$ cat src/rtl/mem_patt_pkg.sv
// Shared definitions for the memory pattern generator/checker.
// Latency: n/a (types, constants and pure functions only).
// Backpressure: n/a.
package mem_patt_pkg;

    // Pattern mode encodings as seen on the mode input.
    typedef enum logic [1:0] {
        MODE_CONST = 2'd0,
        MODE_INDEX = 2'd1,
        MODE_WALK  = 2'd2,
        MODE_LFSR  = 2'd3
    } mode_e;

    // Test sequencer states.
    localparam logic [1:0] ST_IDLE  = 2'd0;
    localparam logic [1:0] ST_WRITE = 2'd1;
    localparam logic [1:0] ST_READ  = 2'd2;
    localparam logic [1:0] ST_DONE  = 2'd3;

    // Fibonacci LFSR tap masks (bit i set = state bit i feeds the XOR).
    // Listed widths use maximal-length polynomials. Any other width falls
    // back to the top two bits, which still gives a usable
    // non-degenerate sequence.
    function automatic logic [63:0] lfsr_taps(input int w);
        logic [63:0] t;
        t = 64'd0;
        case (w)
            8:       t = 64'h0000_0000_0000_00B8;
            16:      t = 64'h0000_0000_0000_D008;
            24:      t = 64'h0000_0000_00E1_0000;
            32:      t = 64'h0000_0000_8020_0003;
            default: begin
                if (w >= 2 && w <= 64) begin
                    t = 64'd3 << (w - 2);
                end
            end
        endcase
        return t;
    endfunction

    // Pattern value selection. Walking-one and LFSR values come from the
    // generator's running state, so no modulo or divider is needed.
    function automatic logic [63:0] patt_fn(input logic [1:0]  mode,
                                            input logic [63:0] idx,
                                            input logic [63:0] state,
                                            input logic [63:0] const_p);
        logic [63:0] p;
        case (mode)
            MODE_CONST: p = const_p;
            MODE_INDEX: p = idx;
            default:    p = state;
        endcase
        return p;
    endfunction

endpackage

$ cat src/rtl/mem_patt_gen.sv
// Registered pattern source: yields patt(0) after seed, patt(index_nxt) after step.
// Latency: 1 cycle from seed/step to the new pattern on patt.
// Backpressure: holds its output whenever neither seed nor step is asserted.
module mem_patt_gen
    import mem_patt_pkg::*;
#(
    parameter int                DATA_W     = 24,
    parameter int                CNT_W      = 19,
    parameter logic [DATA_W-1:0] CONST_PATT = '1
) (
    input  logic              clk,
    input  logic              reset,
    input  logic [1:0]        mode,
    input  logic              seed,
    input  logic              step,
    input  logic [CNT_W-1:0]  index_nxt,
    output logic [DATA_W-1:0] patt
);

    localparam logic [DATA_W-1:0] TAPS = DATA_W'(lfsr_taps(DATA_W));

    logic [DATA_W-1:0] state_q, state_d;
    logic [DATA_W-1:0] patt_q, patt_d;
    logic [CNT_W-1:0]  idx_sel;

    // Advance walking-one / LFSR state and select the next pattern value.
    always_comb begin
        state_d = state_q;
        patt_d  = patt_q;
        idx_sel = index_nxt;
        if (seed) begin
            state_d = DATA_W'(1);
            idx_sel = '0;
        end else if (step) begin
            case (mode)
                MODE_WALK: state_d = {state_q[DATA_W-2:0], state_q[DATA_W-1]};
                MODE_LFSR: state_d = {state_q[DATA_W-2:0], ^(state_q & TAPS)};
                default:   state_d = state_q;
            endcase
        end
        if (seed || step) begin
            patt_d = DATA_W'(patt_fn(mode, 64'(idx_sel), 64'(state_d), 64'(CONST_PATT)));
        end
    end

    // Pattern and sequence state registers.
    always_ff @(posedge clk) begin
        if (!reset) begin
            state_q <= '0;
            patt_q  <= '0;
        end else begin
            state_q <= state_d;
            patt_q  <= patt_d;
        end
    end

    assign patt = patt_q;

endmodule

$ cat config.mk
export PLATFORM = asap7
export DESIGN_NAME = mem_patt_gen
export DESIGN_NICKNAME = d
export VERILOG_FILES = /design/src/rtl/mem_patt_pkg.sv /design/src/rtl/mem_patt_gen.sv
export SDC_FILE = /design/constraint.sdc
export NUM_CORES = 1
export LEC_CHECK = 0
export BUFFER_PORTS_ARGS = -buffer_cell BUFx4_ASAP7_75t_R
export CAP_MARGIN = 20
export CELL_PAD_IN_SITES_DETAIL_PLACEMENT = 0
export CELL_PAD_IN_SITES_GLOBAL_PLACEMENT = 1
export CORE_MARGIN = 1.5
export CORE_UTILIZATION = 30
export CORNER = TC
export CTS_CLUSTER_DIAMETER = 20
export DETAILED_ROUTE_END_ITERATION = 6
export PLACE_DENSITY_LB_ADDON = 0.1
export SLEW_MARGIN = 20
export SYNTH_ARGS = -nofsm -noshare
export SYNTH_HDL_FRONTEND = slang
export SYNTH_SLANG_ARGS = --single-unit
$ cat constraint.sdc
# times in ps, capacitances in fF
create_clock -name clk -period 276 [get_ports clk]
set_clock_uncertainty 20 [all_clocks]
set_input_delay 41.4 -clock clk [delete_from_list [all_inputs] [get_ports clk]]
set_output_delay 41.4 -clock clk [all_outputs]
set_load 10 [all_outputs]
==> flow_summary.ini, run 1 <==
[sta]
max_freq_mhz = 4110
slew-limit-headroom = 0.736
tns_ps = 0
hold_viol_final = 0
slew_violations = 0
finalSetupViolCount = 0
worst_slew_pin_slew_ps = 84.6
rsz0062_at_grt = false
finalCritPeriodShare = 0.882
fin_crit_ps = 244

[global_routing]
m2_usage = 0.109
grt_use_m4 = 0.0194
grt_max_degree = 28
grt_pass1_vias = 2382
gr-total-overflow = 0
m3_usage = 0.0957
grt-busiest-layer = M2
grt_pass1_wl_mm = 1.20
grtUsageTotal = 0.0494

[logic_synthesis]
synth_top_area_share = 0.400
yosys.area.top_type = DFFHQNx1
netlist_instances = 289
ys_ff_latch = 48
synth_area_per_cell_um2 = 0.121
ys_warn_count = 1
yosysSeqAreaShare = 0.400
synth_fp_nets = 314
syn_area_um2 = 35.0
ys_types = 25
synth_area_leaders = DFFHQNx1, NAND2x1, OA211x2

[finish]
drive_above_1_share = 0.419
layout_common_cells = BUFx4, INVx1, DFFHQNx1, NAND2x1, OA211x2
fin_area_um2 = 42.3
diodes = 0
fin_nets = 358
areaGrowthSynthToFinish_pct = 20.7
finalCoreUtilization = 0.373
final_common_cell = BUFx4

[critical_path]
slowest_delay_ps = 74
worstSetupEndpointType = register
cp_slowest_cell = DFFHQNx1
crit_arrival_ps = 281
cp.required_ps = 314
crit_family = flip-flops
path_cells = XOR2x1 -> XNOR2x2 -> AOI21x1 -> OR4x1 -> AO32x1
cp_max_fo = 4
crit_type = reg -> reg
crit_buf_inv = 0
start_kind = register

[drt]
drc = 0
vias = 2425
drt-initial-drc-count = 20
wire_per_inst_um = 1.83
ant_nets = 0
vias_per_cell = 5.89
finalWirelength_um = 756
dr.pass1.iters = 3

[power_and_ir_drop]
vdd_drop_max_mv = 3.20
p_leak_nw = 38.1
p_per_area_mw_per_mm2 = 11100

[clock_network]
cts_tree = built
insertion_delay_ps = 59
cts_resized = 0
cts_max_path_buffers = 2
htreeDepth = 2
cts_made_buffers = 5
path_clk_slew_ps = 27
cts_sinks = 48
cts_root_buffer = BUFx4

[die]
initial_core_util = 0.309
rows = 39
die_x_um = 13.8
dieHeight_um = 13.8
ios = 49
die-area_um2 = 190
core_area_um2 = 113

[placed_design]
placed_area_um2 = 41.1
io_buffers = 48
gp_congestion = 0.496
hpwl_um = 520

[flow_run]
cap_violations = 0

[worst_hold_path]
hp-class = in -> reg

[outcome]
status = complete, no violations
==> cells by family (layout without fill, tap and decap cells) <==
kind of cell    count (synthesis)  count (layout)  share of synthesized area
buf+inv                        71             116                      0.115
simple gates                   90              90                      0.236
flops                          48              48                      0.400
compound gates                 77              77                      0.234
xor+xnor                        3               3                     0.0146
==> worst paths after layout <==
| kind | cells past startpoint | slack [ps] | start | to |
|---|---|---|---|---|
| setup reg to reg | 5 | 32 | state_q[22] | patt[0] |
| hold reg to reg | 2 | 50 | patt[0] | patt[0] |
| hold / removal | 3 | 6 | mode[0] | state_q[0] |
| setup / recovery | 5 | 32 | state_q[22] | patt[0] |
==> through the flow <==
step	worst slack, ps	total power, mW	std cells	hold slack [ps]
final	32.5	0.468	412	6.14
after CTS	32.1	0.473	412	4.13
after detailed placement	11.1	0.338	402	49.0
after floorplan	45.1	0.312	289	28.4
after global placement	12.0	0.338	402	49.6
after global routing	25.6	0.483	412	2.36
==> worst min-delay path: cells and delay by family <==
kind	cells	cell delay, ps
AO/OA/AOI/OAI	2	36
buffers and inverters	1	23
==> final cells by class <==
| cell class | count | area [um^2] |
|---|---|---|
| fillers | 605 | 70.9 |
| clock buffers | 8 | 1.04 |
| repair buffers | 58 | 5.74 |
| flip-flops and latches | 48 | 14.0 |
| inverters | 50 | 2.22 |
| well taps | 78 | 2.27 |
| multi-input cells | 170 | 17.0 |
==> flip-flops by register name, indices dropped and copies added, names as in the netlist <==
register / cells
state_q: 24
patt: 24
==> routing by layer <==
metal	share of wire	wire [um]
M4	0.063	48
M7	0	0
M3	0.46	351
M6	0	0
M2	0.43	327
M5	0.038	29
==> Yosys cell counts <==
library cell and instances:
INVx1 49, OA22x2 3, AO22x1 2, NAND2x2 2, AOI21x1 1, OR3x1 1
INVx3 1, OR4x1 1, NOR2x1 2, AO21x1 21, OAI21x1 5, BUFx3 4
BUFx2 14, OR2x2 1, AND2x2 22, XNOR2x2 1, AND3x1 1, OA211x2 25
BUFx6f 3, XOR2x1 2, AO32x1 1, DFFHQNx1 48, NAND2x1 42, OA21x2 19
AND4x1 18
==> power by group <==
group          switching [mW]  internal (mW)  leakage (nW)  total (mW)
Sequential            0.00590          0.216          10.7       0.222
Clock                  0.0688         0.0698          1.35       0.139
Combinational          0.0603         0.0463          26.0       0.107
Total                   0.135          0.333          38.1       0.468
==> what timing repair did <==
action,4_1_cts,5_1_grt
hold buffers,2,0
setup buffers,0,0
hold endpoints to repair,3,0
Note: power is estimated with default switching activity, not from simulation.
==> inputs of run 2 (changes only) <==
==> constraint.sdc (replaced) <==
# times in ps, capacitances in fF
create_clock -name clk -period 260 [get_ports clk]
set_clock_uncertainty 20 [all_clocks]
set_input_delay 39 -clock clk [delete_from_list [all_inputs] [get_ports clk]]
set_output_delay 39 -clock clk [all_outputs]
set_load 10 [all_outputs]
==> run 2 against run 1 <==
Critical path depth unchanged. Via count shrank 2.0%. Combinational power is 7% higher. Utilization grew 0.17 points. Sequential share of layout area down 0.15 points. Clock-buffer cell count shrank 1. Critical endpoint unchanged. Largest cell class unchanged.
==> flow_summary.ini, run 2 (synthesized netlist as in run 1, its figures left out) <==
[critical_path]
cp-startpoint = state_q[23]
cp.depth = 5
cp_slowest_cell = DFFHQNx1
cp_max_fo = 3
crit_arrival_ps = 270
crit_family = flip-flops
slowest_delay_ps = 68
start_kind = register
worstSetupEndpointType = register
crit_type = reg -> reg
cp.required_ps = 297
reg2reg_from = state_q[23]
path_cells = XOR2x1 -> XNOR2x2 -> AOI21x1 -> OR4x1 -> AO32x1
reg2regPathDepth = 5
crit_buf_inv = 0

[sta]
slew_violations = 0
max_freq_mhz = 4290
hold_viol_final = 0
worst_slack_ps = 27.0
tns_ps = 0
fin_crit_ps = 233
finalSetupViolCount = 0
rsz0062_at_grt = false
finalCritPeriodShare = 0.896
worst_slew_pin_slew_ps = 83.4
slew-limit-headroom = 0.740
whs_ps = 5.07

[finish]
diodes = 0
regArea_um2 = 14.0
fin_area_um2 = 42.4
drive_above_1_share = 0.423
final_common_cell = BUFx4
layout_common_cells = BUFx4, INVx1, DFFHQNx1, NAND2x1, OA211x2
fin_nets = 360
areaGrowthSynthToFinish_pct = 21.2
nFillCells = 582
multiInputGateArea_um2 = 17.0

[worst_hold_path]
hold_depth = 3
hp-class = in -> reg
min-delay-start = mode[0]

[flow_run]
cap_violations = 0

[clock_network]
cts_tree = built
path_clk_slew_ps = 26
cts_sinks = 48
cts_root_buffer = BUFx4
cts_made_buffers = 5
insertion_delay_ps = 58
cts_hold_buf = 2
htreeDepth = 2
cts_max_path_buffers = 2
cts_resized = 0
postCtsSetupBuffers = 0

[drt]
dr.pass1.iters = 2
drt-initial-drc-count = 45
vias = 2377
dr_wl_m3_um = 348
m4_length_um = 39
drc = 0
ant_nets = 0
finalWirelength_um = 748
vias_per_cell = 5.74
m2Wirelength_um = 335
wire_per_inst_um = 1.81

[die]
die-area_um2 = 190
die_x_um = 13.8
core_area_um2 = 113
dieHeight_um = 13.8
rows = 39
ios = 49
initial_core_util = 0.309

[global_routing]
grt_pass1_vias = 2333
grtUsageTotal = 0.0492
grt_max_degree = 43
grt_pass1_wl_mm = 1.21
gr-total-overflow = 0

[placed_design]
io_buffers = 48
placed_area_um2 = 41.5
hpwl_um = 531
post-place-ws_ps = 7.98
gp_congestion = 0.503

[power_and_ir_drop]
p_leak_nw = 38.6
vdd_drop_max_mv = 3.10
p_per_area_mw_per_mm2 = 11200

[outcome]
status = complete, no violations
-- run 2: changes by cell type in the layout (fill, tap and decap cells not counted), sizes merged --
| cell | change |
|---|---|
| BUF | +1 |
| INV | +1 |
-- run 2: final timing paths --
| path | endpoint | slack, ps |
|---|---|---|
| min reg2reg | patt[0] | 48 |
| max reg2reg | patt[0] | 27 |
| max | patt[0] | 27 |
| min | state_q[0] | 5 |
-- run 2: per-layer routing --
metal / GRT usage / up-vias / part of all wire
M5: 0.0138 / 0 / 0.033
M3: 0.0956 / 79 / 0.47
M2: 0.114 / 1236 / 0.45
M6: 0 / 0 / 0
M4: 0.0163 / 29 / 0.052
M1: - / 1033 / -
M7: 0 / - / 0
-- run 2: worst reg2reg max path: stages (launching register included) --
cell      delay (ps)
DFFHQNx1          68
XOR2x1            33
XNOR2x2           32
AOI21x1           12
OR4x1             37
AO32x1            31
-- run 2: through the flow --
step | cells | power [mW] | util
2_1_floorplan | 289 | 0.331 | -
3_3_place_gp | 404 | 0.360 | 0.367
3_5_place_dp | 404 | 0.361 | 0.367
4_1_cts | 414 | 0.479 | 0.375
5_1_grt | 414 | 0.489 | 0.375
6_report | 414 | 0.474 | 0.375
-- run 2: power by group --
part	leakage [nW]	switching, mW	internal [mW]
sequential	10.7	0.00593	0.230
clock	0.946	0.0732	0.0507
combinational	26.9	0.0644	0.0503
-- run 2: area by class of cell --
| class | count | share of cell area |
|---|---|---|
| Clock buffer | 7 | 0.0175 |
| Multi-Input combinational cell | 170 | 0.400 |
| Sequential cell | 48 | 0.330 |
| Tap cell | 78 | 0.0536 |
| Inverter | 50 | 0.0522 |
| Clock inverter | 1 | 0.00172 |
| Timing Repair Buffer | 60 | 0.145 |
==> inputs of run 3 (changes only) <==
--- a/config.mk
+++ b/config.mk
@@ -10,7 +10,7 @@
 export CELL_PAD_IN_SITES_DETAIL_PLACEMENT = 0
 export CELL_PAD_IN_SITES_GLOBAL_PLACEMENT = 1
 export CORE_MARGIN = 1.5
-export CORE_UTILIZATION = 30
+export CORE_UTILIZATION = 43
 export CORNER = TC
 export CTS_CLUSTER_DIAMETER = 20
 export DETAILED_ROUTE_END_ITERATION = 6
==> constraint.sdc (replaced) <==
# times in ps, capacitances in fF
create_clock -name clk -period 230 [get_ports clk]
set_clock_uncertainty 20 [all_clocks]
set_input_delay 34.5 -clock clk [delete_from_list [all_inputs] [get_ports clk]]
set_output_delay 34.5 -clock clk [all_outputs]
set_load 10 [all_outputs]
==> run 3 against run 2 <==
Clock-buffer cell count is 1 higher. Routed wire length fell by 11%. Sequential cell count unchanged. Setup slack worse by 27 ps. Clock power increased by 17%. Global-route usage rose by 0.81 points. Utilization grew 18 points. Total power rose by 14%. Sequential power grew 13%. Critical path type unchanged. Critical endpoint unchanged.
==> flow_summary.ini, run 3 (synthesized netlist as in run 1, its figures left out) <==
[finish]
areaGrowthSynthToFinish_pct = 21.8
regArea_um2 = 14.0
drive_above_1_share = 0.431
nFillCells = 448
final_cells = 405
diodes = 0
final_common_cell = INVx1
layout_common_cells = INVx1, DFFHQNx1, BUFx4, NAND2x1, OA211x2
multiInputGateArea_um2 = 17.0
fin_nets = 365

[die]
die-area_um2 = 145
ios = 49
core_area_um2 = 77.4
dieHeight_um = 12.0
die_x_um = 12.0
initial_core_util = 0.452
rows = 32

[clock_network]
insertion_delay_ps = 58
htreeDepth = 2
cts_made_buffers = 5
postCtsSetupBuffers = 0
cts_tree = built
cts_sinks = 48
path_clk_slew_ps = 45
cts_max_path_buffers = 2
cts_root_buffer = BUFx2

[sta]
hold_viol_final = 0
finalSetupViolCount = 0
worst_slew_pin_slew_ps = 83.7
finalCritPeriodShare = 0.999
fin_crit_ps = 230
slew_violations = 0
max_freq_mhz = 4350
tns_ps = 0
rsz0062_at_grt = true
slew-limit-headroom = 0.738

[global_routing]
gr-total-overflow = 0
grt_pass1_wl_mm = 1.11
grtUsageTotal = 0.0572
grt_pass1_vias = 2347
grt_max_degree = 38

[power_and_ir_drop]
vdd_drop_max_mv = 4.00
p_per_area_mw_per_mm2 = 12700
p_leak_nw = 39.5

[critical_path]
crit_arrival_ps = 267
cp_max_fo = 2
cp.required_ps = 267
start_kind = register
worstSetupEndpointType = register
crit_type = reg -> reg

[outcome]
status = complete, no violations

[drt]
drt-initial-drc-count = 56
m4_length_um = 35
finalWirelength_um = 667
vias_per_cell = 5.96
dr_wl_m3_um = 306
ant_nets = 0
m2Wirelength_um = 300
vias = 2413
dr.pass1.iters = 3
wire_per_inst_um = 1.65
drc = 0

[placed_design]
dp.cells = 395
gp_congestion = 0.507
hpwl_um = 492
io_buffers = 48

[worst_hold_path]
hp-class = in -> reg

[flow_run]
cap_violations = 0
run 3: cell types whose count changed in the layout (fill, tap and decap cells not counted), sizes merged:
cell	previous run	this run
BUF	67	73
INV	51	50
run 3: timing repair:
action | 4_1_cts | 5_1_grt
endpoints found under the hold margin | 12 | 0
setup endpoints to repair | 1 | 3
hold buffers | 2 | 0
gates resized for setup | 0 | 2
pin swaps | 3 | 1
gates cloned | 0 | 0
run 3: area by class of cell:
class | instances | area share
clock buffers | 8 | 0.0209
flip-flops and latches | 48 | 0.328
multi-input cells | 170 | 0.398
inverters | 50 | 0.0520
well taps | 64 | 0.0438
repair buffers | 65 | 0.157
run 3: per-layer routing:
| layer | up-vias | share of wire | global-route usage |
|---|---|---|---|
| M7 | - | 0 | 0 |
| M6 | 0 | 0 | 0 |
| M5 | 0 | 0.036 | 0.0175 |
| M4 | 29 | 0.052 | 0.0184 |
| M3 | 84 | 0.46 | 0.113 |
| M2 | 1258 | 0.45 | 0.129 |
| M1 | 1042 | - | - |
run 3: power by group:
group	internal (mW)	total [mW]	switching [mW]	leakage, nW
clock	0.0664	0.145	0.0789	1.09
combinational	0.0586	0.131	0.0726	27.7
sequential	0.259	0.266	0.00662	10.7
total	0.384	0.542	0.158	39.5
run 3: final timing paths:
check | to | cells after the start | slack, ps | from
setup / recovery | patt[0] | 5 | 0.2 | state_q[21]
hold / removal | patt[19] | 4 | 7 | seed
setup reg to reg | patt[0] | 5 | 0.2 | state_q[21]
hold reg to reg | patt[0] | 2 | 48 | patt[0]
run 3: per-stage QoR:
| step | hold slack [ps] | instance area (um^2) | power (mW) | util | setup WS (ps) |
|---|---|---|---|---|---|
| floorplan | 21.5 | 35.0 | 0.375 | - | 0.0194 |
| global placement | 50.4 | 41.6 | 0.408 | 0.537 | -0.876 |
| detailed placement | 50.3 | 41.6 | 0.408 | 0.537 | -2.31 |
| CTS | 6.45 | 42.6 | 0.545 | 0.550 | 1.17 |
| global route | 3.93 | 42.6 | 0.556 | 0.550 | -3.54 |
| finish | 7.33 | 42.6 | 0.542 | 0.550 | 0.230 |
run 3: worst max-delay path, stage by stage (launching register included):
cell	delay, ps
DFFHQNx1	67
XOR2x1	31
XNOR2x2	32
AOI21x1	12
OR4x1	37
AO32x1	30
